Note: the PDK is modified. The flow below ran on ASAP7 with modified .lib files, in which the cells' delays, pin capacitances and power were randomly rescaled. The results are therefore not those of the original ASAP7. The other PDK files (.lef, .gds, wire RC) are unchanged.

`src/rtl/control_estacionamiento.sv`:
```
// Parking-lot controller: counts vehicles through an entry and an exit gate,
// drives one barrier per gate and flags refused entries and spurious exits.
// Each raw sensor goes through a 2-flop synchronizer and a debounce filter,
// and a rising edge of the filtered level is one event.
module control_estacionamiento #(
    parameter int CAPACIDAD = 7,
    parameter int ANCHO     = 7,
    parameter int DEBOUNCE  = 4
) (
    input  logic             clk,
    input  logic             reset,
    input  logic             entrada,
    input  logic             salida,
    output logic [ANCHO-1:0] espacio,
    output logic [ANCHO-1:0] libres,
    output logic             lleno,
    output logic             vacio,
    output logic             barrera_entrada,
    output logic             barrera_salida,
    output logic [7:0]       rechazos,
    output logic             error
);

    // The debounce counter only has to hold DEBOUNCE-1. When it would reach
    // DEBOUNCE, the filtered level toggles and the counter restarts at zero.
    localparam int CW = (DEBOUNCE > 1) ? $clog2(DEBOUNCE) : 1;
    localparam logic [ANCHO-1:0] CAP   = ANCHO'(CAPACIDAD);
    localparam logic [CW-1:0]    CNT_MAX = CW'(DEBOUNCE - 1);

    typedef enum logic {CERRADA = 1'b0, ABIERTA = 1'b1} estado_t;

    // Index 0 is the entry gate and index 1 is the exit gate.
    logic [1:0]      rst_sync_q;
    logic            run;
    logic [1:0]      sync1_q, sync2_q;
    logic [1:0]      filt_q, filt_d, filt_prev_q;
    logic [CW-1:0]   cnt_q [2];
    logic [CW-1:0]   cnt_d [2];
    logic [1:0]      ev;
    logic [1:0]      abre;
    logic [ANCHO-1:0] esp_q, esp_d;
    logic [7:0]      rech_q, rech_d;
    logic            err_q, err_d;
    estado_t         est_q [2];
    estado_t         est_d [2];
    logic [1:0]      bar_d, bar_q;

    // Reset release is synchronized. The sensor path stays frozen until the
    // release has passed through both flops.
    always_ff @(posedge clk or negedge reset) begin
        if (!reset) rst_sync_q <= 2'b00;
        else        rst_sync_q <= {rst_sync_q[0], 1'b1};
    end

    assign run = rst_sync_q[1];

    // Two-flop synchronizers for the asynchronous gate sensors.
    always_ff @(posedge clk or negedge reset) begin
        if (!reset) begin
            sync1_q <= 2'b00;
            sync2_q <= 2'b00;
        end else if (run) begin
            sync1_q <= {salida, entrada};
            sync2_q <= sync1_q;
        end
    end

    // Debounce: count consecutive disagreements and accept the new level on the DEBOUNCE-th one.
    always_comb begin
        filt_d = filt_q;
        for (int g = 0; g < 2; g++) begin
            cnt_d[g] = '0;
            if (sync2_q[g] != filt_q[g]) begin
                if (cnt_q[g] == CNT_MAX) filt_d[g] = sync2_q[g];
                else                     cnt_d[g]  = cnt_q[g] + 1'b1;
            end
        end
    end

    // Filter state plus the previous filtered level used for edge detection.
    always_ff @(posedge clk or negedge reset) begin
        if (!reset) begin
            filt_q      <= 2'b00;
            filt_prev_q <= 2'b00;
            for (int g = 0; g < 2; g++) cnt_q[g] <= '0;
        end else begin
            filt_q      <= filt_d;
            filt_prev_q <= filt_q;
            for (int g = 0; g < 2; g++) cnt_q[g] <= cnt_d[g];
        end
    end

    assign ev = filt_q & ~filt_prev_q;

    assign lleno = (esp_q == CAP);
    assign vacio = (esp_q == '0);

    // A simultaneous entry and exit always opens both gates, even at the limits.
    assign abre[0] = ev[0] & (ev[1] | ~lleno);
    assign abre[1] = ev[1] & (ev[0] | ~vacio);

    // Occupancy, rejection count and error flag updates.
    always_comb begin
        esp_d  = esp_q;
        rech_d = rech_q;
        err_d  = err_q;
        if (ev[0] && !ev[1]) begin
            if (!lleno)                esp_d  = esp_q + 1'b1;
            else if (rech_q != 8'hFF)  rech_d = rech_q + 1'b1;
        end else if (ev[1] && !ev[0]) begin
            if (!vacio) esp_d = esp_q - 1'b1;
            else        err_d = 1'b1;
        end
    end

    // Counter registers.
    always_ff @(posedge clk or negedge reset) begin
        if (!reset) begin
            esp_q  <= '0;
            rech_q <= 8'h00;
            err_q  <= 1'b0;
        end else begin
            esp_q  <= esp_d;
            rech_q <= rech_d;
            err_q  <= err_d;
        end
    end

    // Barrier FSM state registers.
    always_ff @(posedge clk or negedge reset) begin
        if (!reset) begin
            for (int g = 0; g < 2; g++) est_q[g] <= CERRADA;
        end else begin
            for (int g = 0; g < 2; g++) est_q[g] <= est_d[g];
        end
    end

    // Barrier next state: open on an accepted event, close on the edge the filtered sensor falls.
    always_comb begin
        for (int g = 0; g < 2; g++) begin
            est_d[g] = est_q[g];
            case (est_q[g])
                CERRADA: if (abre[g])    est_d[g] = ABIERTA;
                ABIERTA: if (!filt_d[g]) est_d[g] = CERRADA;
                default:                 est_d[g] = CERRADA;
            endcase
        end
    end

    // Barrier output decode from the next state.
    always_comb begin
        bar_d = 2'b00;
        for (int g = 0; g < 2; g++) bar_d[g] = (est_d[g] == ABIERTA);
    end

    // Registered barrier commands, which track the FSM state exactly.
    always_ff @(posedge clk or negedge reset) begin
        if (!reset) bar_q <= 2'b00;
        else        bar_q <= bar_d;
    end

    assign espacio         = esp_q;
    assign libres          = CAP - esp_q;
    assign barrera_entrada = bar_q[0];
    assign barrera_salida  = bar_q[1];
    assign rechazos        = rech_q;
    assign error           = err_q;

endmodule

```
`config.mk`:
```
export PLATFORM = asap7
export DESIGN_NAME = control_estacionamiento
export DESIGN_NICKNAME = d
export VERILOG_FILES = /design/src/rtl/control_estacionamiento.sv
export SDC_FILE = /design/constraint.sdc
export NUM_CORES = 1
export LEC_CHECK = 0
export BC_NLDM_LIB_FILES = /design/modified/asap7sc7p5t_AO_RVT_FF_nldm_211120.lib /design/modified/asap7sc7p5t_INVBUF_RVT_FF_nldm_220122.lib /design/modified/asap7sc7p5t_OA_RVT_FF_nldm_211120.lib /design/modified/asap7sc7p5t_SIMPLE_RVT_FF_nldm_211120.lib /design/modified/asap7sc7p5t_SEQ_RVT_FF_nldm_220123.lib
export BUFFER_PORTS_ARGS = -buffer_cell BUFx2_ASAP7_75t_R
export CAP_MARGIN = 10
export CORE_ASPECT_RATIO = 0.7
export CORE_MARGIN = 2
export CORE_UTILIZATION = 45
export CORNER = BC
export CTS_CLUSTER_SIZE = 12
export DETAILED_ROUTE_END_ITERATION = 12
export GPL_TIMING_DRIVEN = 0
export PLACE_DENSITY = 0.67
export RECOVER_POWER = 25
export REMOVE_ABC_BUFFERS = 1
export SETUP_SLACK_MARGIN = 5.0
export SYNTH_ARGS = -nofsm -noshare
export SYNTH_HDL_FRONTEND = slang
export SYNTH_SLANG_ARGS = --single-unit
export TNS_END_PERCENT = 50
```
`constraint.sdc`:
```
# times in ps, capacitances in fF
create_clock -name clk -period 300 [get_ports clk]
set_clock_uncertainty 10 [all_clocks]
set_input_delay 15 -clock clk [delete_from_list [all_inputs] [get_ports clk]]
set_output_delay 15 -clock clk [all_outputs]
set_load 3 [all_outputs]
```
`asap7_excerpts/config.mk`:
```
# From asap7/config.mk (excerpt)
# A value set with ?= is a default, which the design's own settings replace.
export DONT_USE_CELLS          = *x1p*_ASAP7* *xp*_ASAP7*
export DONT_USE_CELLS          += SDF* ICG*
export MIN_ROUTING_LAYER       ?= M2
export MIN_CLK_ROUTING_LAYER   ?= M4
export MAX_ROUTING_LAYER       ?= M7
```
`asap7_excerpts/tech.lef`:
```
# From asap7/lef/asap7_tech_1x_201209.lef (excerpt)
LAYER M2
  TYPE ROUTING ;
  DIRECTION HORIZONTAL ;
  WIDTH 0.018 ;
  PITCH 0.045 0.036 ;
END M2
LAYER M3
  TYPE ROUTING ;
  DIRECTION VERTICAL ;
  PITCH 0.036 ;
  WIDTH 0.018 ;
END M3
LAYER M4
  TYPE ROUTING ;
  DIRECTION HORIZONTAL ;
  PITCH 0.048 ;
  WIDTH 0.024 ;
END M4
LAYER M5
  TYPE ROUTING ;
  DIRECTION VERTICAL ;
  PITCH 0.048 ;
  WIDTH 0.024 ;
END M5
LAYER M6
  TYPE ROUTING ;
  DIRECTION HORIZONTAL ;
  PITCH 0.064 ;
  WIDTH 0.032 ;
END M6
LAYER M7
  TYPE ROUTING ;
  DIRECTION VERTICAL ;
  PITCH 0.064 ;
  WIDTH 0.032 ;
  TYPE ROUTING ;
  DIRECTION VERTICAL ;
END M7
# From asap7/lef/asap7sc7p5t_28_R_1x_220121a.lef (excerpt)
SITE asap7sc7p5t
  CLASS CORE ;
  SIZE 0.054 BY 0.270 ;
END asap7sc7p5t
```
`asap7_excerpts/setRC.tcl`:
```
# From asap7/setRC.tcl (excerpt)
# Resistance in kohm and capacitance in fF, per um of wire. Final timing uses extracted values instead.
set_layer_rc -layer M2 -resistance 4.62311E-02 -capacitance 1.84542E-01
set_layer_rc -layer M3 -resistance 3.63251E-02 -capacitance 1.53955E-01
set_layer_rc -layer M4 -resistance 2.03083E-02 -capacitance 1.89434E-01
set_layer_rc -layer M5 -resistance 1.93005E-02 -capacitance 1.71593E-01
set_layer_rc -layer M6 -resistance 1.18619E-02 -capacitance 1.76146E-01
set_layer_rc -layer M7 -resistance 1.25311E-02 -capacitance 1.47030E-01
set_wire_rc -signal -resistance 3.23151E-02 -capacitance 1.73323E-01
set_wire_rc -clock -resistance 5.13971E-02 -capacitance 1.44549E-01
```
`asap7_excerpts/modified/cells.lib`:
```
/* Modified .lib (not the original ASAP7 values) */
/* An excerpt, not the whole library; the values are the modified ones that the flow read. Cells:
   for some kinds of gate, the type with the most instances after synthesis of run 1. It also covers
   part of the worst setup path after synthesis of run 1. Delay tables are given for some arcs of
   that path, cut to the rows and columns near its slews and loads. Where several tables fit an
   arc's edges, the slowest sets its delay; tables that set no delay on this path are left out. The
   other tables are samples, cut to their first index points. Units and nominal conditions, the same
   in each file, are given once. Everything else is left out. */
/* /design/modified/asap7sc7p5t_AO_RVT_FF_nldm_211120.lib (modified) */
library (asap7sc7p5t_AO_RVT_FF_nldm_211120) {
  delay_model : table_lookup;
  capacitive_load_unit (1,ff);
  leakage_power_unit : "1pW";
  time_unit : "1ps";
  voltage_unit : "1V";
  input_threshold_pct_fall : 50;
  input_threshold_pct_rise : 50;
  nom_voltage : 0.77;
  output_threshold_pct_fall : 50;
  output_threshold_pct_rise : 50;
  slew_lower_threshold_pct_fall : 10;
  slew_lower_threshold_pct_rise : 10;
  slew_upper_threshold_pct_fall : 90;
  slew_upper_threshold_pct_rise : 90;
  lu_table_template (delay_template_7x7_x1) {
    variable_1 : input_net_transition;
    variable_2 : total_output_net_capacitance;
  }
  cell (AO211x2_ASAP7_75t_R) {
    area : 0.23328;
    pin (Y) {
      direction : output;
      function : "(A1 * A2) + (B) + (C)";
      timing () {
        related_pin : "A2";
        timing_sense : positive_unate;
        timing_type : combinational;
        cell_rise (delay_template_7x7_x1) {
          index_1 ("5, 10, 20, 40");
          index_2 ("5.76, 11.52");
          values ( \
            "33.6208, 43.5549", \
            "34.7826, 44.7085", \
            "37.0286, 47.0084", \
            "41.2007, 51.1762" \
          );
        }
      }
    }
    pin (A1) {
      direction : input;
      capacitance : 0.73929;
    }
    pin (A2) {
      direction : input;
      capacitance : 0.700546;
    }
    pin (B) {
      direction : input;
      capacitance : 0.6688;
    }
    pin (C) {
      direction : input;
      capacitance : 0.698608;
    }
  }
  cell (AO21x1_ASAP7_75t_R) {
    area : 0.08748;
    leakage_power () {
      value : 90.2166;
    }
    pin (Y) {
      direction : output;
      function : "(A1 * A2) + (B)";
    }
    pin (A1) {
      direction : input;
      capacitance : 0.458806;
    }
    pin (A2) {
      direction : input;
      capacitance : 0.469288;
    }
    pin (B) {
      direction : input;
      capacitance : 0.469503;
    }
  }
}
/* /design/modified/asap7sc7p5t_INVBUF_RVT_FF_nldm_220122.lib (modified) */
library (asap7sc7p5t_INVBUF_RVT_FF_nldm_211120) {
  lu_table_template (delay_template_7x7_x1) {
    variable_1 : input_net_transition;
    variable_2 : total_output_net_capacitance;
  }
  cell (BUFx2_ASAP7_75t_R) {
    area : 0.0729;
    leakage_power () {
      value : 90.4577;
    }
    pin (Y) {
      direction : output;
      function : "A";
      timing () {
        related_pin : "A";
        timing_sense : positive_unate;
        timing_type : combinational;
        cell_rise (delay_template_7x7_x1) {
          index_1 ("5, 10");
          index_2 ("1.44, 2.88, 5.76");
          values ( \
            "16.2979, 19.2352, 24.4436", \
            "18.2563, 21.186, 26.3976" \
          );
        }
      }
    }
    pin (A) {
      direction : input;
      capacitance : 0.628976;
    }
  }
  cell (INVx1_ASAP7_75t_R) {
    area : 0.04374;
    leakage_power () {
      value : 24.136;
    }
    pin (Y) {
      direction : output;
      function : "!A";
    }
    pin (A) {
      direction : input;
      capacitance : 0.526461;
    }
  }
  cell (INVx2_ASAP7_75t_R) {
    area : 0.05832;
    pin (Y) {
      direction : output;
      function : "!A";
      timing () {
        related_pin : "A";
        timing_sense : negative_unate;
        timing_type : combinational;
        cell_rise (delay_template_7x7_x1) {
          index_1 ("10, 20");
          index_2 ("1.44, 2.88, 5.76");
          values ( \
            "8.03514, 10.9175, 15.7829", \
            "10.5715, 14.4165, 20.2738" \
          );
        }
      }
    }
    pin (A) {
      direction : input;
      capacitance : 1.01675;
    }
  }
}
/* /design/modified/asap7sc7p5t_OA_RVT_FF_nldm_211120.lib (modified) */
library (asap7sc7p5t_OA_RVT_FF_nldm_211120) {
  lu_table_template (delay_template_7x7_x1) {
    variable_1 : input_net_transition;
    variable_2 : total_output_net_capacitance;
  }
  cell (OA211x2_ASAP7_75t_R) {
    area : 0.11664;
    leakage_power () {
      value : 92.2908;
    }
    pin (Y) {
      direction : output;
      function : "(A1 * B * C) + (A2 * B * C)";
      timing () {
        related_pin : "A2";
        timing_sense : positive_unate;
        timing_type : combinational;
        cell_rise (delay_template_7x7_x1) {
          index_1 ("10, 20");
          index_2 ("1.44, 2.88, 5.76");
          values ( \
            "17.9005, 20.4466, 24.6999", \
            "20.4213, 22.9502, 27.1736" \
          );
        }
      }
    }
    pin (A1) {
      direction : input;
      capacitance : 0.38964;
    }
    pin (A2) {
      direction : input;
      capacitance : 0.410702;
    }
    pin (B) {
      direction : input;
      capacitance : 0.314652;
    }
    pin (C) {
      direction : input;
      capacitance : 0.322028;
    }
  }
}
/* /design/modified/asap7sc7p5t_SIMPLE_RVT_FF_nldm_211120.lib (modified) */
library (asap7sc7p5t_SIMPLE_RVT_FF_nldm_250407) {
  lu_table_template (delay_template_7x7) {
    variable_1 : input_net_transition;
    variable_2 : total_output_net_capacitance;
  }
  power_lut_template (power_template_7x7) {
    variable_1 : input_transition_time;
    variable_2 : total_output_net_capacitance;
  }
  cell (AND2x2_ASAP7_75t_R) {
    area : 0.08748;
    cell_leakage_power : 107.84;
    leakage_power () {
      value : 107.84;
    }
    pin (Y) {
      direction : output;
      function : "(A * B)";
      internal_power () {
        related_pin : "B";
        rise_power (power_template_7x7) {
          index_1 ("5, 10");
          index_2 ("1.44, 2.88");
          values ( \
            "0.606348, 0.626596", \
            "0.597179, 0.614878" \
          );
        }
      }
    }
    pin (A) {
      direction : input;
      capacitance : 0.605114;
    }
    pin (B) {
      direction : input;
      capacitance : 0.617402;
    }
  }
  cell (AND5x1_ASAP7_75t_R) {
    area : 0.11664;
    pin (Y) {
      direction : output;
      function : "(A * B * C * D * E)";
      timing () {
        related_pin : "B";
        timing_sense : positive_unate;
        timing_type : combinational;
        cell_rise (delay_template_7x7) {
          index_1 ("20, 40, 80");
          index_2 ("5.76, 11.52");
          values ( \
            "52.601, 71.8816", \
            "57.0288, 76.3904", \
            "63.1096, 82.8057" \
          );
        }
      }
    }
    pin (A) {
      direction : input;
      capacitance : 0.605386;
    }
    pin (B) {
      direction : input;
      capacitance : 0.557512;
    }
    pin (C) {
      direction : input;
      capacitance : 0.556;
    }
    pin (D) {
      direction : input;
      capacitance : 0.555655;
    }
    pin (E) {
      direction : input;
      capacitance : 0.599633;
    }
  }
  cell (FAx1_ASAP7_75t_R) {
    area : 0.20412;
    cell_leakage_power : 91.6209;
    leakage_power () {
      value : 91.6209;
    }
    pin (CON) {
      direction : output;
      function : "(!A * !B) + (!A * !CI) + (!B * !CI)";
      timing () {
        related_pin : "CI";
        timing_sense : negative_unate;
        timing_type : combinational;
        when : "(!A * B)";
        cell_rise (delay_template_7x7) {
          index_1 ("10, 20");
          index_2 ("1.44, 2.88, 5.76");
          values ( \
            "14.8579, 20.8821, 32.7186", \
            "17.2786, 23.3091, 35.1887" \
          );
        }
      }
    }
    pin (SN) {
      direction : output;
      function : "(A * B * !CI) + (A * !B * CI) + (!A * B * CI) + (!A * !B * !CI)";
    }
    pin (A) {
      direction : input;
      capacitance : 1.90025;
    }
    pin (B) {
      direction : input;
      capacitance : 2.08504;
    }
    pin (CI) {
      direction : input;
      capacitance : 1.5357;
    }
  }
  cell (NAND2x1_ASAP7_75t_R) {
    area : 0.08748;
    cell_leakage_power : 48.195;
    leakage_power () {
      value : 48.195;
    }
    pin (Y) {
      direction : output;
      function : "(!A) + (!B)";
      timing () {
        related_pin : "A";
        timing_sense : negative_unate;
        timing_type : combinational;
        cell_rise (delay_template_7x7) {
          index_1 ("5, 10, 20");
          index_2 ("0.72, 1.44");
          values ( \
            "10.7794, 13.5625", \
            "13.0576, 15.8574", \
            "17.0891, 20.4204" \
          );
        }
      }
    }
    pin (A) {
      direction : input;
      capacitance : 0.841604;
    }
    pin (B) {
      direction : input;
      capacitance : 0.842829;
    }
  }
  cell (NOR2x1_ASAP7_75t_R) {
    area : 0.08748;
    cell_leakage_power : 50.9189;
    leakage_power () {
      value : 50.9189;
    }
    pin (Y) {
      direction : output;
      function : "(!A * !B)";
      timing () {
        related_pin : "A";
        timing_sense : negative_unate;
        timing_type : combinational;
        cell_rise (delay_template_7x7) {
          index_1 ("5, 10, 20");
          index_2 ("0.72, 1.44, 2.88");
          values ( \
            "7.61952, 9.74092, 13.8901", \
            "8.98815, 11.1773, 15.3472", \
            "10.7514, 13.3614, 17.9949" \
          );
        }
      }
    }
    pin (A) {
      direction : input;
      capacitance : 0.762608;
    }
    pin (B) {
      direction : input;
      capacitance : 0.772933;
    }
  }
  cell (OR4x1_ASAP7_75t_R) {
    area : 0.10206;
    cell_leakage_power : 66.2414;
    leakage_power () {
      value : 66.2414;
    }
    pin (Y) {
      direction : output;
      function : "(A) + (B) + (C) + (D)";
      timing () {
        related_pin : "A";
        timing_sense : positive_unate;
        timing_type : combinational;
        cell_rise (delay_template_7x7) {
          index_1 ("5, 10, 20");
          index_2 ("0.72, 1.44");
          values ( \
            "8.25666, 9.96144", \
            "9.4364, 11.1432", \
            "11.0626, 12.8035" \
          );
        }
      }
    }
    pin (A) {
      direction : input;
      capacitance : 0.525544;
    }
    pin (B) {
      direction : input;
      capacitance : 0.490916;
    }
    pin (C) {
      direction : input;
      capacitance : 0.489867;
    }
    pin (D) {
      direction : input;
      capacitance : 0.504354;
    }
  }
  cell (TIEHIx1_ASAP7_75t_R) {
    area : 0.04374;
    cell_leakage_power : 0.977276;
    leakage_power () {
      value : 0.977276;
    }
    pin (H) {
      direction : output;
      function : "1";
    }
  }
  cell (XNOR2x2_ASAP7_75t_R) {
    area : 0.16038;
    cell_leakage_power : 163.627;
    leakage_power () {
      value : 163.627;
    }
    pin (Y) {
      direction : output;
      function : "(A * B) + (!A * !B)";
      timing () {
        related_pin : "B";
        timing_sense : non_unate;
        timing_type : combinational;
        cell_rise (delay_template_7x7) {
          index_1 ("5, 10");
          index_2 ("1.44, 2.88");
          values ( \
            "17.6439, 19.6215", \
            "18.9208, 20.8923" \
          );
        }
      }
      internal_power () {
        related_pin : "B";
        rise_power (power_template_7x7) {
          index_1 ("5, 10");
          index_2 ("1.44, 2.88, 5.76");
          values ( \
            "1.75533, 1.78303, 1.80654", \
            "1.73856, 1.7646, 1.78955" \
          );
        }
      }
    }
    pin (A) {
      direction : input;
      capacitance : 1.16882;
    }
    pin (B) {
      direction : input;
      capacitance : 1.09549;
    }
  }
}
/* /design/modified/asap7sc7p5t_SEQ_RVT_FF_nldm_220123.lib (modified) */
library (asap7sc7p5t_SEQ_RVT_FF_nldm_220123) {
  lu_table_template (delay_template_7x7) {
    variable_1 : input_net_transition;
    variable_2 : total_output_net_capacitance;
  }
  power_lut_template (passive_power_template_7x1) {
    variable_1 : input_transition_time;
  }
  cell (DFFASRHQNx1_ASAP7_75t_R) {
    area : 0.37908;
    leakage_power () {
      value : 114.403;
    }
    pin (QN) {
      direction : output;
      function : "IQN";
      timing () {
        related_pin : "CLK";
        timing_sense : non_unate;
        timing_type : rising_edge;
        cell_fall (delay_template_7x7) {
          index_1 ("5, 10");
          index_2 ("1.44, 2.88");
          values ( \
            "31.1393, 36.0026", \
            "32.323, 37.1868" \
          );
        }
      }
    }
    pin (CLK) {
      direction : input;
      capacitance : 0.442774;
      internal_power () {
        when : "(!D * !RESETN * !SETN * !QN)";
        rise_power (passive_power_template_7x1) {
          index_1 ("5, 10, 20");
          values ( \
            "0.471645, 0.464821, 0.458211" \
          );
        }
      }
    }
    pin (D) {
      direction : input;
      capacitance : 0.548618;
    }
    pin (RESETN) {
      direction : input;
      capacitance : 0.70656;
    }
    pin (SETN) {
      direction : input;
      capacitance : 1.02472;
    }
    ff (IQN,IQNN) {
      clear : "!SETN";
      clocked_on : "CLK";
      next_state : "!D";
      preset : "!RESETN";
    }
  }
}
```
# results with the modified .lib
## Word-level counts from Yosys, hierarchy flattened

Index checks and enable logic that the tools add are counted.
W data, S select, Z words.

- Flip-flop bits (word level): 34
- Bits in latches: 0
- Memory bits (writable): 0
- Bits in read-only memories: 0
- Input bits: 4
- Output and inout bits: 27
- Word-level logic and storage cells: 65
- Memories kept: 0

- Add/sub/neg operators: 6
- $mul: 0
- Div/mod/pow operators: 0
- Magnitude comparators: 0
- Eq/ne operators: 8
- Shifts and indexed selects: 0
- Mux-type cells: 18
- Bitwise operators: 11
- Reduce and logical (&&, ||, !) cells: 9

Operator list:

| cell | count |
|---|---|
| $mux W7 | 4 |
| $reduce_and A3 Y1 | 3 |
| $add A8 B1 Y8 const B | 1 |
| $mux W1 | 8 |
| $mux W2 | 4 |
| $ne A8 B8 Y1 const B | 1 |
| $add A7 B1 Y7 const B | 1 |
| $eq A7 B3 Y1 const B | 1 |
| $logic_not A7 Y1 | 1 |
| $sub A3 B7 Y7 const A | 1 |
| $sub A7 B1 Y7 const B | 1 |
| $not A1 Y1 | 5 |
| $add A2 B1 Y2 const B | 2 |
| $eq A2 B2 Y1 const B | 2 |
| $pmux W1 S2 | 2 |
| $and A1 B1 Y1 | 2 |
| $and A2 B2 Y2 | 1 |
| $logic_and A1 B1 Y1 | 2 |
| $logic_not A1 Y1 | 2 |
| $ne A1 B1 Y1 | 2 |
| $ne A2 B1 Y1 const B | 1 |
| $ne A2 B2 Y1 const B | 1 |
| $not A2 Y2 | 1 |
| $or A1 B1 Y1 | 2 |
| $reduce_bool A2 Y1 | 1 |

## Depth between registers and ports, before layout

Gate-level depths: netlist of run 1.

- Depth in word-level cells: 6
- Mapped depth: 8
- Gate-level depth less buffers: 8

## Least setup slack after synthesis of run 1

OpenSTA, ideal clock, no wires.

- Path type: register to register
- From: register filt_q[1]
- To: register esp_q[6], in the netlist espacio[6]
- Setup time: 11.2 ps
- Data arrival time: 197.3 ps
- Data required time: 278.8 ps
- Slack: 81.5 ps
- Cell stages (with the launch flop): 8
- Path buffers: 0
- Period minus slack after synthesis: 218.5 ps
- Cells stage by stage: DFFASRHQNx1 INVx2 AO211x2 INVx8 FAx1 AND5x1 OA211x2 XNOR2x2

- Cells in the longest elaborated chain, start to end: 5
- Elaborated cells between the ends (all ways): 9
- Those cells by class: 2 x eq/ne; 1 x mux; 1 x bitwise; 5 x reduce/logical

Ends and longest elaborated chain:

| item | RTL line | source |
|---|---|---|
| start: declaration | 36 | `logic [1:0] filt_q, filt_d, filt_prev_q;` |
| start signal: assignment | 87 | `filt_q <= filt_d;` |
| $and A2 B2 Y2 * | 93 | `assign ev = filt_q & ~filt_prev_q;` |
| $logic_not A1 Y1 | 107 | `if (ev[0] && !ev[1]) begin` |
| $logic_and A1 B1 Y1 | 107 |  |
| $ne A2 B1 Y1 (no line), or another cell as far along | -- |  |
| $reduce_and A3 Y1 (no line) | -- |  |
| end signal: assignment | 123 | `esp_q <= esp_d;` |
| end: declaration | 41 | `logic [ANCHO-1:0] esp_q, esp_d;` |

Mark *: on every way between the ends. The rest lies on a longest branch, timed or not.
A chain may end at the register's enable or synchronous reset.

## Worst setup path in the final report of run 1

Ends and elaborated chain as after synthesis.

## Use of the excerpt's cells after synthesis of run 1

Cells by type:

| cell | count | area of all instances (µm²) |
|---|---|---|
| DFFASRHQNx1 | 32 | 12.131 |
| INVx1 | 27 | 1.181 |
| AND2x2 | 14 | 1.225 |
| XNOR2x2 | 12 | 1.925 |
| AO21x1 | 7 | 0.612 |
| OA211x2 | 5 | 0.583 |
| NOR2x1 | 5 | 0.437 |
| OR4x1 | 4 | 0.408 |
| NAND2x1 | 3 | 0.262 |
| BUFx2 | 2 | 0.146 |
| AO211x2 | 1 | 0.233 |
| FAx1 | 1 | 0.204 |
| AND5x1 | 1 | 0.117 |
| INVx2 | 1 | 0.058 |
| TIEHIx1 | 1 | 0.044 |
| types not in the excerpt (20) | 43 | 5.526 |
| all cells | 159 | 25.092 |

## Worst setup path after synthesis of run 1, arc by arc

OpenSTA, ideal clock, no wires.

- Path type: register to register
- Launch clock arrival: 0.0 ps

Arc by arc:

| cell | timing arc | edge in and out | input slew (ps) | load (fF) | arc delay (ps) | output arrival (ps) |
|---|---|---|---|---|---|---|
| DFFASRHQNx1 | CLK to QN | rise to fall | 0.0 | 2.67 | 34.1 | 34.1 |
| INVx2 | A to Y | fall to rise | 19.8 | 2.60 | 13.6 | 47.7 |
| AO211x2 | A2 to Y | rise to rise | 16.3 | 8.47 | 40.9 | 88.6 |
| INVx8 | A to Y | rise to fall | 36.3 | 6.07 | 11.6 | 100.2 |
| FAx1 | CI to CON | fall to rise | 14.7 | 2.94 | 22.3 | 122.5 |
| AND5x1 | B to Y | rise to rise | 42.4 | 0.41 | 39.4 | 161.9 |
| OA211x2 | A2 to Y | rise to rise | 13.6 | 1.10 | 18.2 | 180.1 |
| XNOR2x2 | B to Y | rise to rise | 8.2 | 0.55 | 17.3 | 197.3 |

- Data arrival time: 197.3 ps
- Data required time: 278.8 ps
- Slack: 81.5 ps

# results with the modified .lib
==> results.md, run 1 <==
- Outcome: completed
- Clock slew seen by the registers of the worst setup and hold paths: 25 ps
- Total clock sinks: 32
- Total length of routed wires: 426 µm
- Post-Syn Area: 25.1 µm²
- Sequential cell area: 12.1 µm²
- Final sum of negative setup slack: 0 ps
- Beginning of the worst register-to-register path: filt_q[1]$_DFF_PN0_
- HPWL Detailed: 329 µm
- Post-route worst hold slack: 1.64 ps
- Number of inserted diodes: 0
- Pin count of the biggest net entering global routing: 33
- Final-layout fill cell count: 305
- Number of I/O pins: 31
- Ys async rst share: 100%
- Number of rows created at floorplan: 22
- Final hold violation count: 0
- Number of slew-limit violations in the final report: 0
- Initial drt markers: 47
- Clk Latency, worst-skew pair: 47 ps
- DRC viols: 0
- Total routing resource utilization after global routing: 4.16%
- Final core utilization: 58.1%
- Length of the first detailed-routing pass in iterations: 2
- Critical path class: reg -> reg
- Gate Count Post-Synth: 159
- Count of vias placed by the detailed router: 1581
- Transition time at the pin with the least slew margin: 118 ps
- Master cell of the clock root buffer: BUFx2_ASAP7_75t_R
- Max Fanout on Critical Path: 8
- Fraction of the yosys area taken by sequential cells: 48.3%
- Via count of the first global-routing pass: 1484
- Routed via count divided by cell count: 5.79
- Synth Area per Inst: 0.158 µm²
- Max_cap viols: 0
- Remaining Overflow, GRT: 0
- Core ar.: 52.6 µm²
- R2r endpoint: espacio[6]$_DFFE_PN0P_
- Reg2Reg Setup Slack: 67 ps
- Wire length of the first global-routing pass: 693 µm
- Final critical path time including I/O delays and setup: 233 ps
- Setup repair after global routing missed its margin: false
- Buffer count from post-CTS setup fixing: 0
- Min-Delay Path Class: in -> async
- DR WL/cell: 1.56 µm
- WP data required: 329 ps
- Leak pwr: 13.8 nW
- Worst IR Drop VDD: 10300 µV
- Main flop type after synthesis: DFFASRHQNx1_ASAP7_75t_R
- TritonCTS clock tree: done
- Worst Setup SP: filt_q[1]$_DFF_PN0_
- Post-layout net count: 234
- Area of the die: 132 µm²
- Post-route clock period utilization: 77.5%
- Combined area of the multi-input logic cells: 11.1 µm²
- Total setup violations reported at the end of the flow: 0
- Detail Route Antenna Nets: 0
- Flops & latches, synth: 32
- Endpoint arrival time on the critical path: 262 ps
- Fmax: 4300 MHz
- Yosys warning total: 1
- Nature of the critical path startpoint: register
- Count of distinct cell types in the synthesized netlist: 35
- CTS buffer count: 5
- FF-to-FF path depth: 7
- Critical path capture point type: register
- End point of the critical path: espacio[6]$_DFFE_PN0P_
- Signed area change from the synthesized netlist to the final layout: 21.7%
- Die H: 10.2 µm
- Fraction of final layout cells sized beyond drive strength 1: 40.6%
- Deepest clock path buffer count: 2
- Final RePlAce weighted congestion: 0.530
- Remaining max-slew budget at the tightest pin: 63.0%
- I/O Buffers: 30
- Level count of the clock H-tree: 2
- Power per Cell Area: 32300 nW/µm²
- Die width: 12.9 µm
- Effective utilization at floorplan: 47.7%
[registers in the layout, indices dropped and copies added, names as in the netlist, 2 cells and up]
register / cells
filt_prev_q: 2
rst_sync_q: 2
espacio: 7
sync1_q: 2
rechazos: 8
filt_q: 2
sync2_q: 2
bar_q: 2
cnt_q: 4
[worst min path at each step]
stage	cells after the start	end	slack, ps
global placement	1	rst_sync_q[1]$_DFF_PN0_	15
floorplan	0	bar_q[0]$_DFF_PN0_	-8
CTS	2	rechazos[3]$_DFFE_PN0P_	2
detailed placement	1	rst_sync_q[1]$_DFF_PN0_	16
finish	2	rechazos[3]$_DFFE_PN0P_	2
global route	2	rechazos[5]$_DFFE_PN0P_	0.8
[critical path: stages (launching register included)]
cell and delay, ps:
DFFASRHQNx1_ASAP7_75t_R 40, INVx2_ASAP7_75t_R 15, AO211x2_ASAP7_75t_R 43, INVx8_ASAP7_75t_R 13
FAx1_ASAP7_75t_R 25, AND5x1_ASAP7_75t_R 40, OA211x2_ASAP7_75t_R 18, XNOR2x2_ASAP7_75t_R 17
[cells in the mapped netlist (2+ instances only)]
| master | instances | area share (%) |
|---|---|---|
| XOR2x2_ASAP7_75t_R | 6 | 3.8 |
| XNOR2x1_ASAP7_75t_R | 2 | 1.4 |
| DFFASRHQNx1_ASAP7_75t_R | 32 | 48 |
| OR3x1_ASAP7_75t_R | 2 | 0.70 |
| NOR3x1_ASAP7_75t_R | 2 | 1.3 |
| AND4x1_ASAP7_75t_R | 3 | 1.2 |
| AND3x1_ASAP7_75t_R | 7 | 2.4 |
| NOR2x1_ASAP7_75t_R | 5 | 1.7 |
| OA21x2_ASAP7_75t_R | 4 | 1.6 |
| AND2x2_ASAP7_75t_R | 14 | 4.9 |
| AND2x4_ASAP7_75t_R | 2 | 1.2 |
| NAND2x1_ASAP7_75t_R | 3 | 1.0 |
| AOI21x1_ASAP7_75t_R | 3 | 1.4 |
| AO21x1_ASAP7_75t_R | 7 | 2.4 |
| BUFx2_ASAP7_75t_R | 2 | 0.58 |
| OA211x2_ASAP7_75t_R | 5 | 2.3 |
| OR4x1_ASAP7_75t_R | 4 | 1.6 |
| INVx1_ASAP7_75t_R | 27 | 4.7 |
| XNOR2x2_ASAP7_75t_R | 12 | 7.7 |
| OAI21x1_ASAP7_75t_R | 2 | 0.93 |
[kinds of logic after synthesis]
logic type / Yosys count / synth area share (%)
simple gates: 49 / 20.7
buf+inv: 34 / 7.44
flops: 32 / 48.3
compound gates: 22 / 9.65
xor+xnor: 20 / 12.9
fa+ha+maj: 1 / 0.813
other cells: 1 / 0.174
[layer usage]
layer / routed length [µm] / GRT usage [%] / part of all wire, % / vias up
M1: - / - / - / 604
M2: 171 / 9.42 / 40 / 882
M3: 202 / 7.74 / 47 / 73
M4: 39 / 2.13 / 9.2 / 22
M5: 13 / 1.09 / 3.1 / 0
M6: 0 / 0 / 0 / 0
M7: 0 / 0 / 0 / -
[where the power goes]
part / leakage [nW] / internal [mW] / switching [mW] / total (mW)
registers: 2.16 / 0.297 / 0.0703 / 0.368
clock network: 0.430 / 0.0615 / 0.0476 / 0.109
logic: 11.2 / 0.308 / 0.200 / 0.508
total: 13.8 / 0.667 / 0.318 / 0.985
[placed cells by master, fill, tap and decap left out, types with 2 or more instances in the layout]
master,synthesis,final
AND2x4_ASAP7_75t_R,2,2
DFFASRHQNx1_ASAP7_75t_R,32,32
AND3x1_ASAP7_75t_R,7,7
INVx1_ASAP7_75t_R,27,27
AOI21x1_ASAP7_75t_R,3,3
AND4x1_ASAP7_75t_R,3,3
BUFx5_ASAP7_75t_R,0,2
OA21x2_ASAP7_75t_R,4,4
OR4x1_ASAP7_75t_R,4,4
OAI21x1_ASAP7_75t_R,2,2
AO21x1_ASAP7_75t_R,7,7
NOR2x1_ASAP7_75t_R,5,5
OA211x2_ASAP7_75t_R,5,5
TIEHIx1_ASAP7_75t_R,1,33
BUFx2_ASAP7_75t_R,2,40
XNOR2x1_ASAP7_75t_R,2,2
OR3x1_ASAP7_75t_R,2,2
NOR3x1_ASAP7_75t_R,2,2
XOR2x2_ASAP7_75t_R,6,6
NAND2x1_ASAP7_75t_R,3,3
XNOR2x2_ASAP7_75t_R,12,12
AND2x2_ASAP7_75t_R,14,14
[layout make-up]
class                           instances  area share (%)
Inverter                               30            4.87
Tap cell                               44            4.20
Tie cell                               33            4.73
Multi-Input combinational cell         92            36.2
Clock buffer                            7            1.96
Timing Repair Buffer                   35            8.35
Sequential cell                        32            39.7
[stage by stage]
stage | area [µm²] | cells | total power [mW] | worst slack (ps)
floorplan | 26.1 | 187 | 0.763 | 81.5
detailed placement | 29.6 | 261 | 0.885 | 69.6
finish | 30.5 | 273 | 0.985 | 67.4
global route | 30.5 | 273 | 1.02 | 60.3
global placement | 29.6 | 261 | 0.880 | 70.9
CTS | 30.5 | 273 | 0.993 | 68.2
[what timing repair did]
| item | in CTS | in global routing |
|---|---|---|
| hold buffers | 5 | 0 |
| endpoints found under the hold margin | 34 | 0 |
| resized for setup | 0 | 0 |
Note: power is estimated with default switching activity, not from simulation.
==> run 2: changes to the inputs <==
==> constraint.sdc (replaced) <==
# times in ps, capacitances in fF
create_clock -name clk -period 230 [get_ports clk]
set_clock_uncertainty 10 [all_clocks]
set_input_delay 11.5 -clock clk [delete_from_list [all_inputs] [get_ports clk]]
set_output_delay 11.5 -clock clk [all_outputs]
set_load 3 [all_outputs]
# results with the modified .lib
==> results.md, run 2 (same netlist as run 1, synthesis figures left out) <==
- Outcome: completed
- Setup ws final: 10.8 ps
- Area of the die: 132 µm²
- Number of inserted diodes: 0
- Die width: 12.9 µm
- DR WL/cell: 1.57 µm
- PnR Total Power: 1.30 mW
- Setup repair after global routing missed its margin: false
- Master cell of the clock root buffer: BUFx2_ASAP7_75t_R
- CTS buffer count: 5
- Remaining Overflow, GRT: 0
- Effective utilization at floorplan: 47.7%
- Cells along the critical path: INVx3 > AO211x2 > INVx8 > FAx1 > AND5x1 > OA211x2 > XNOR2x2
- Pin count of the biggest net entering global routing: 27
- Detail Route Antenna Nets: 0
- Power per Cell Area: 42100 nW/µm²
- M2 routed wirelength after detailed routing: 174 µm
- Endpoint arrival time on the critical path: 249 ps
- Post-route clock period utilization: 95.3%
- Total clock sinks: 32
- Total length of routed wires: 435 µm
- Max_cap viols: 0
- Clk Latency, worst-skew pair: 48 ps
- Final RePlAce weighted congestion: 0.530
- Remaining max-slew budget at the tightest pin: 68.6%
- Via count of the first global-routing pass: 1499
- Number of rows created at floorplan: 22
- Critical path class: reg -> reg
- DRC viols: 0
- Post-layout net count: 238
- Post-route worst hold slack: 5.03 ps
- Number of I/O pins: 31
- Final critical path time including I/O delays and setup: 219 ps
- DR WL M3: 206 µm
- WP data required: 260 ps
- Cell type group with the largest total delay on the critical path: compound AO/OA/AOI/OAI gates
- Total setup violations reported at the end of the flow: 0
- Die H: 10.2 µm
- M4 WL: 41 µm
- Total routing resource utilization after global routing: 4.19%
- Worst IR Drop VDD: 13500 µV
- Critical path capture point type: register
- Standard cell area after detailed placement: 29.6 µm²
- Number of slew-limit violations in the final report: 0
- HPWL Detailed: 329 µm
- Transition time at the pin with the least slew margin: 101 ps
- Core ar.: 52.6 µm²
- Biggest cell delay along the critical path: 40 ps
- Finished layout cell area: 30.9 µm²
- Initial drt markers: 62
- Final sum of negative setup slack: 0 ps
- Fraction of final layout cells sized beyond drive strength 1: 42.1%
- Slowest-stage cell, CP: DFFASRHQNx1_ASAP7_75t_R
- Length of the first detailed-routing pass in iterations: 2
- Leak pwr: 14.1 nW
- TritonCTS clock tree: done
- Final hold violation count: 0
- Level count of the clock H-tree: 2
- Number of flip-flops in the largest register: 8
- Min-Delay Path Class: in -> reg
- Post-Place Worst Slack: -0.370 ps
- Most common library cell in the layout ignoring fill and taps: BUFx2_ASAP7_75t_R
- Routed via count divided by cell count: 5.85
- I/O Buffers: 30
- Max Fanout on Critical Path: 7
- Wire length of the first global-routing pass: 698 µm
- Count of vias placed by the detailed router: 1621
- Reg2Reg Setup Slack: 11 ps
- Fmax: 4560 MHz
- Signed area change from the synthesized netlist to the final layout: 23.1%
- Nature of the critical path startpoint: register
- Buf/Inv on CP: 2
- Deepest clock path buffer count: 2
- Top library cells by usage in the layout, fill and taps aside: BUFx2_ASAP7_75t_R, TIEHIx1_ASAP7_75t_R, DFFASRHQNx1_ASAP7_75t_R, INVx1_ASAP7_75t_R, AND2x2_ASAP7_75t_R
- Clock slew seen by the registers of the worst setup and hold paths: 25 ps
run 2: report_power, final:
part | leakage (nW) | switching [mW] | internal (mW)
combinational | 11.5 | 0.264 | 0.415
sequential | 2.16 | 0.0919 | 0.388
clock | 0.430 | 0.0627 | 0.0802
total | 14.1 | 0.419 | 0.883
run 2: metrics by stage:
| step | std cells | util, % |
|---|---|---|
| floorplan | 187 | - |
| global placement | 261 | 56.2 |
| detailed placement | 261 | 56.2 |
| CTS | 276 | 58.5 |
| global route | 277 | 58.7 |
| finish | 277 | 58.7 |
run 2: final timing paths:
| check | end | cells past startpoint | startpoint |
|---|---|---|---|
| max in group asynchronous | rechazos[7]$_DFFE_PN0P_ | 4 | reset |
| max reg2reg | espacio[6]$_DFFE_PN0P_ | 7 | filt_q[1]$_DFF_PN0_ |
| min reg2reg | rst_sync_q[1]$_DFF_PN0_ | 1 | rst_sync_q[0]$_DFF_PN0_ |
| min | sync1_q[1]$_DFFE_PN0P_ | 4 | salida |
| min in group asynchronous | sync2_q[0]$_DFFE_PN0P_ | 3 | reset |
| max | espacio[6]$_DFFE_PN0P_ | 7 | filt_q[1]$_DFF_PN0_ |
run 2: layer usage:
metal / vias up / track usage, % / share of wire, %
M1: 613 / - / -
M4: 22 / 2.13 / 9.4
M3: 84 / 7.88 / 47
M5: 0 / 1.09 / 3.0
M2: 902 / 9.39 / 40
M7: - / 0 / 0
M6: 0 / 0 / 0
run 2: cell type report:
| type | instances | area [µm²] |
|---|---|---|
| repair buffers | 39 | 2.87 |
| clock buffers | 7 | 0.598 |
| fillers | 304 | 21.7 |
| inverters | 30 | 1.52 |
| well taps | 44 | 1.28 |
| tie cells | 33 | 1.44 |
| multi-input cells | 92 | 11.1 |
| flip-flops and latches | 32 | 12.1 |
run 2: timing repair:
item	in CTS	in global routing
hold buffers	7	0
pin swaps	0	1
gates resized for setup	0	2
setup endpoints to repair	2	2
setup buffers	1	1
hold endpoints to repair	34	0
run 2: tightest hold or removal path, delay by kind of cell:
family	cells	cell delay (ps)
buffers and inverters	3	45
AOI/OAI and AO/OA	1	16
==> run 3: changes to the inputs <==
--- a/config.mk
+++ b/config.mk
@@ -9,7 +9,7 @@
 export BUFFER_PORTS_ARGS = -buffer_cell BUFx2_ASAP7_75t_R
 export CAP_MARGIN = 10
 export CORE_ASPECT_RATIO = 0.7
-export CORE_MARGIN = 2
+export CORE_MARGIN = 2.5
 export CORE_UTILIZATION = 45
 export CORNER = BC
 export CTS_CLUSTER_SIZE = 12
# results with the modified .lib
==> results.md, run 3 (same netlist as run 1, synthesis figures left out) <==
- M2 routed wirelength after detailed routing: 182 µm
- Min-Delay Path Class: in -> reg
- Number of flip-flops in the largest register: 8
- Signed area change from the synthesized netlist to the final layout: 22.9%
- Max Fanout on Critical Path: 7
- R2r endpoint: espacio[6]$_DFFE_PN0P_
- DRC viols: 0
- Area of the die: 157 µm²
- Fmax: 4570 MHz
- Clk Latency, worst-skew pair: 47 ps
- Outcome: completed
- HPWL Detailed: 332 µm
- Number of cells on the worst hold path: 4
- Remaining Overflow, GRT: 0
- Cell total after placement: 261
- Core ar.: 52.6 µm²
- Critical path capture point type: register
- Length of the first detailed-routing pass in iterations: 2
- Number of inserted diodes: 0
- Critical path class: reg -> reg
- Endpoint arrival time on the critical path: 248 ps
- Total length of routed wires: 429 µm
- Combined area of the multi-input logic cells: 11.1 µm²
- Final hold violation count: 0
- FF-to-FF path depth: 7
- Beginning of the worst register-to-register path: filt_q[1]$_DFF_PN0_
- Cells along the critical path: INVx3 > AO211x2 > INVx8 > FAx1 > AND5x1 > OA211x2 > XNOR2x2
- End point of the worst hold path: sync1_q[1]$_DFFE_PN0P_
- Max_cap viols: 0
- Final RePlAce weighted congestion: 0.526
- Slowest-stage cell, CP: DFFASRHQNx1_ASAP7_75t_R
- Count of vias placed by the detailed router: 1600
- Initial drt markers: 69
- Number of I/O pins: 31
- Total setup violations reported at the end of the flow: 0
- Setup repair after global routing missed its margin: false
- Effective utilization at floorplan: 47.7%
- Final critical path time including I/O delays and setup: 219 ps
- Final core utilization: 58.6%
- Cell type group with the largest total delay on the critical path: compound AO/OA/AOI/OAI gates
- Reg2Reg Setup Slack: 11 ps
- M4 WL: 38 µm
- Deepest clock path buffer count: 2
- Via count of the first global-routing pass: 1469
- Detail Route Antenna Nets: 0
- CTS buffer count: 5
- DR WL M3: 189 µm
- Remaining max-slew budget at the tightest pin: 67.0%
- Total routing resource utilization after global routing: 3.52%
- Hold path startpoint: salida
- TritonCTS clock tree: done
- Transition time at the pin with the least slew margin: 106 ps
- Sequential cell area: 12.1 µm²
- Die H: 11.2 µm
- Fraction of final layout cells sized beyond drive strength 1: 41.2%
- Leak pwr: 14.1 nW
- Clock slew seen by the registers of the worst setup and hold paths: 25 ps
- WP data required: 259 ps
- Number of slew-limit violations in the final report: 0
- Wire length of the first global-routing pass: 709 µm
- Top library cells by usage in the layout, fill and taps aside: BUFx2_ASAP7_75t_R, TIEHIx1_ASAP7_75t_R, DFFASRHQNx1_ASAP7_75t_R, INVx1_ASAP7_75t_R, AND2x2_ASAP7_75t_R
- Post-layout net count: 238
- Post-route worst hold slack: 3.82 ps
- Finished layout cell area: 30.8 µm²
- Power per Cell Area: 41600 nW/µm²
- Routed via count divided by cell count: 5.78
- Nature of the critical path startpoint: register
- Most common library cell in the layout ignoring fill and taps: BUFx2_ASAP7_75t_R
- Level count of the clock H-tree: 2
- I/O Buffers: 30
- Biggest cell delay along the critical path: 41 ps
- Fin cells: 277
- Post-route clock period utilization: 95.1%
- Standard cell area after detailed placement: 29.6 µm²
- Buf/Inv on CP: 2
- DR WL/cell: 1.55 µm
- Pin count of the biggest net entering global routing: 28
- Die width: 13.9 µm
- Number of rows created at floorplan: 22
- Worst IR Drop VDD: 13000 µV
- Total clock sinks: 32
- Master cell of the clock root buffer: BUFx2_ASAP7_75t_R
- Final-layout fill cell count: 301
==> run 3: cell count changes in the layout (fill, tap and decap cells not counted) <==
cell                change
BUFx5_ASAP7_75t_R       -2
INVx1_ASAP7_75t_R       +2
INVx2_ASAP7_75t_R       -1
BUFx6f_ASAP7_75t_R      +1
==> run 3: tightest hold or removal path: cells and delay by family <==
family / cells / cell delay, ps
buffers and inverters: 3 / 45
AOI/OAI and AO/OA: 1 / 16
==> run 3: repair_timing <==
item                                   CTS  global route
setup endpoints to repair                2             2
gates resized for setup                  0             1
endpoints found under the hold margin   34             0
pin swaps                                0             1
hold buffers                             7             0
setup buffers                            1             1
==> run 3: area by class of cell <==
cell class / instances / area share (%)
tap: 44 / 4.16
sequential: 32 / 39.3
multi-input combinational: 92 / 35.8
inverter: 30 / 4.87
tie: 33 / 4.68
clock inverter: 1 / 0.142
clock buffer: 6 / 1.65
timing repair buffer: 39 / 9.31
==> run 3: how the worst max path moves through the flow <==
| stage | startpoint | slack [ps] | depth (start not counted) | end |
|---|---|---|---|---|
| CTS | filt_q[1]$_DFF_PN0_ | 10 | 7 | espacio[6]$_DFFE_PN0P_ |
| global placement | filt_q[1]$_DFF_PN0_ | 0.7 | 7 | espacio[6]$_DFFE_PN0P_ |
| floorplan | filt_q[1]$_DFF_PN0_ | 11 | 7 | espacio[6]$_DFFE_PN0P_ |
| global route | filt_q[1]$_DFF_PN0_ | 5 | 8 | espacio[4]$_DFFE_PN0P_ |
| finish | filt_q[1]$_DFF_PN0_ | 11 | 7 | espacio[6]$_DFFE_PN0P_ |
| detailed placement | filt_q[1]$_DFF_PN0_ | -0.04 | 7 | espacio[6]$_DFFE_PN0P_ |
==> run 3: metrics by stage <==
step / setup WS (ps) / power, mW / setup TNS, ps
2_1_floorplan: 11.5 / 0.995 / 0
3_3_place_gp: 0.652 / 1.15 / 0
3_5_place_dp: -0.0438 / 1.15 / -0.0438
4_1_cts: 9.95 / 1.29 / 0
5_1_grt: 4.77 / 1.33 / 0
6_report: 11.4 / 1.28 / 0
==> run 3: where the power goes <==
part | internal (mW) | leakage [nW] | switching, mW | total, mW
Combinational | 0.414 | 11.5 | 0.261 | 0.675
Clock | 0.0664 | 0.374 | 0.0630 | 0.129
Sequential | 0.388 | 2.16 | 0.0910 | 0.479
Total | 0.869 | 14.1 | 0.415 | 1.28
==> run 3: layer usage <==
metal | GRT usage (%) | vias up | share of wire, %
M7 | 0 | - | 0
M6 | 0 | 0 | 0
M5 | 1.45 | 0 | 4.7
M4 | 1.60 | 23 | 8.9
M3 | 6.00 | 84 | 44
M2 | 8.25 | 881 | 42
M1 | - | 612 | -
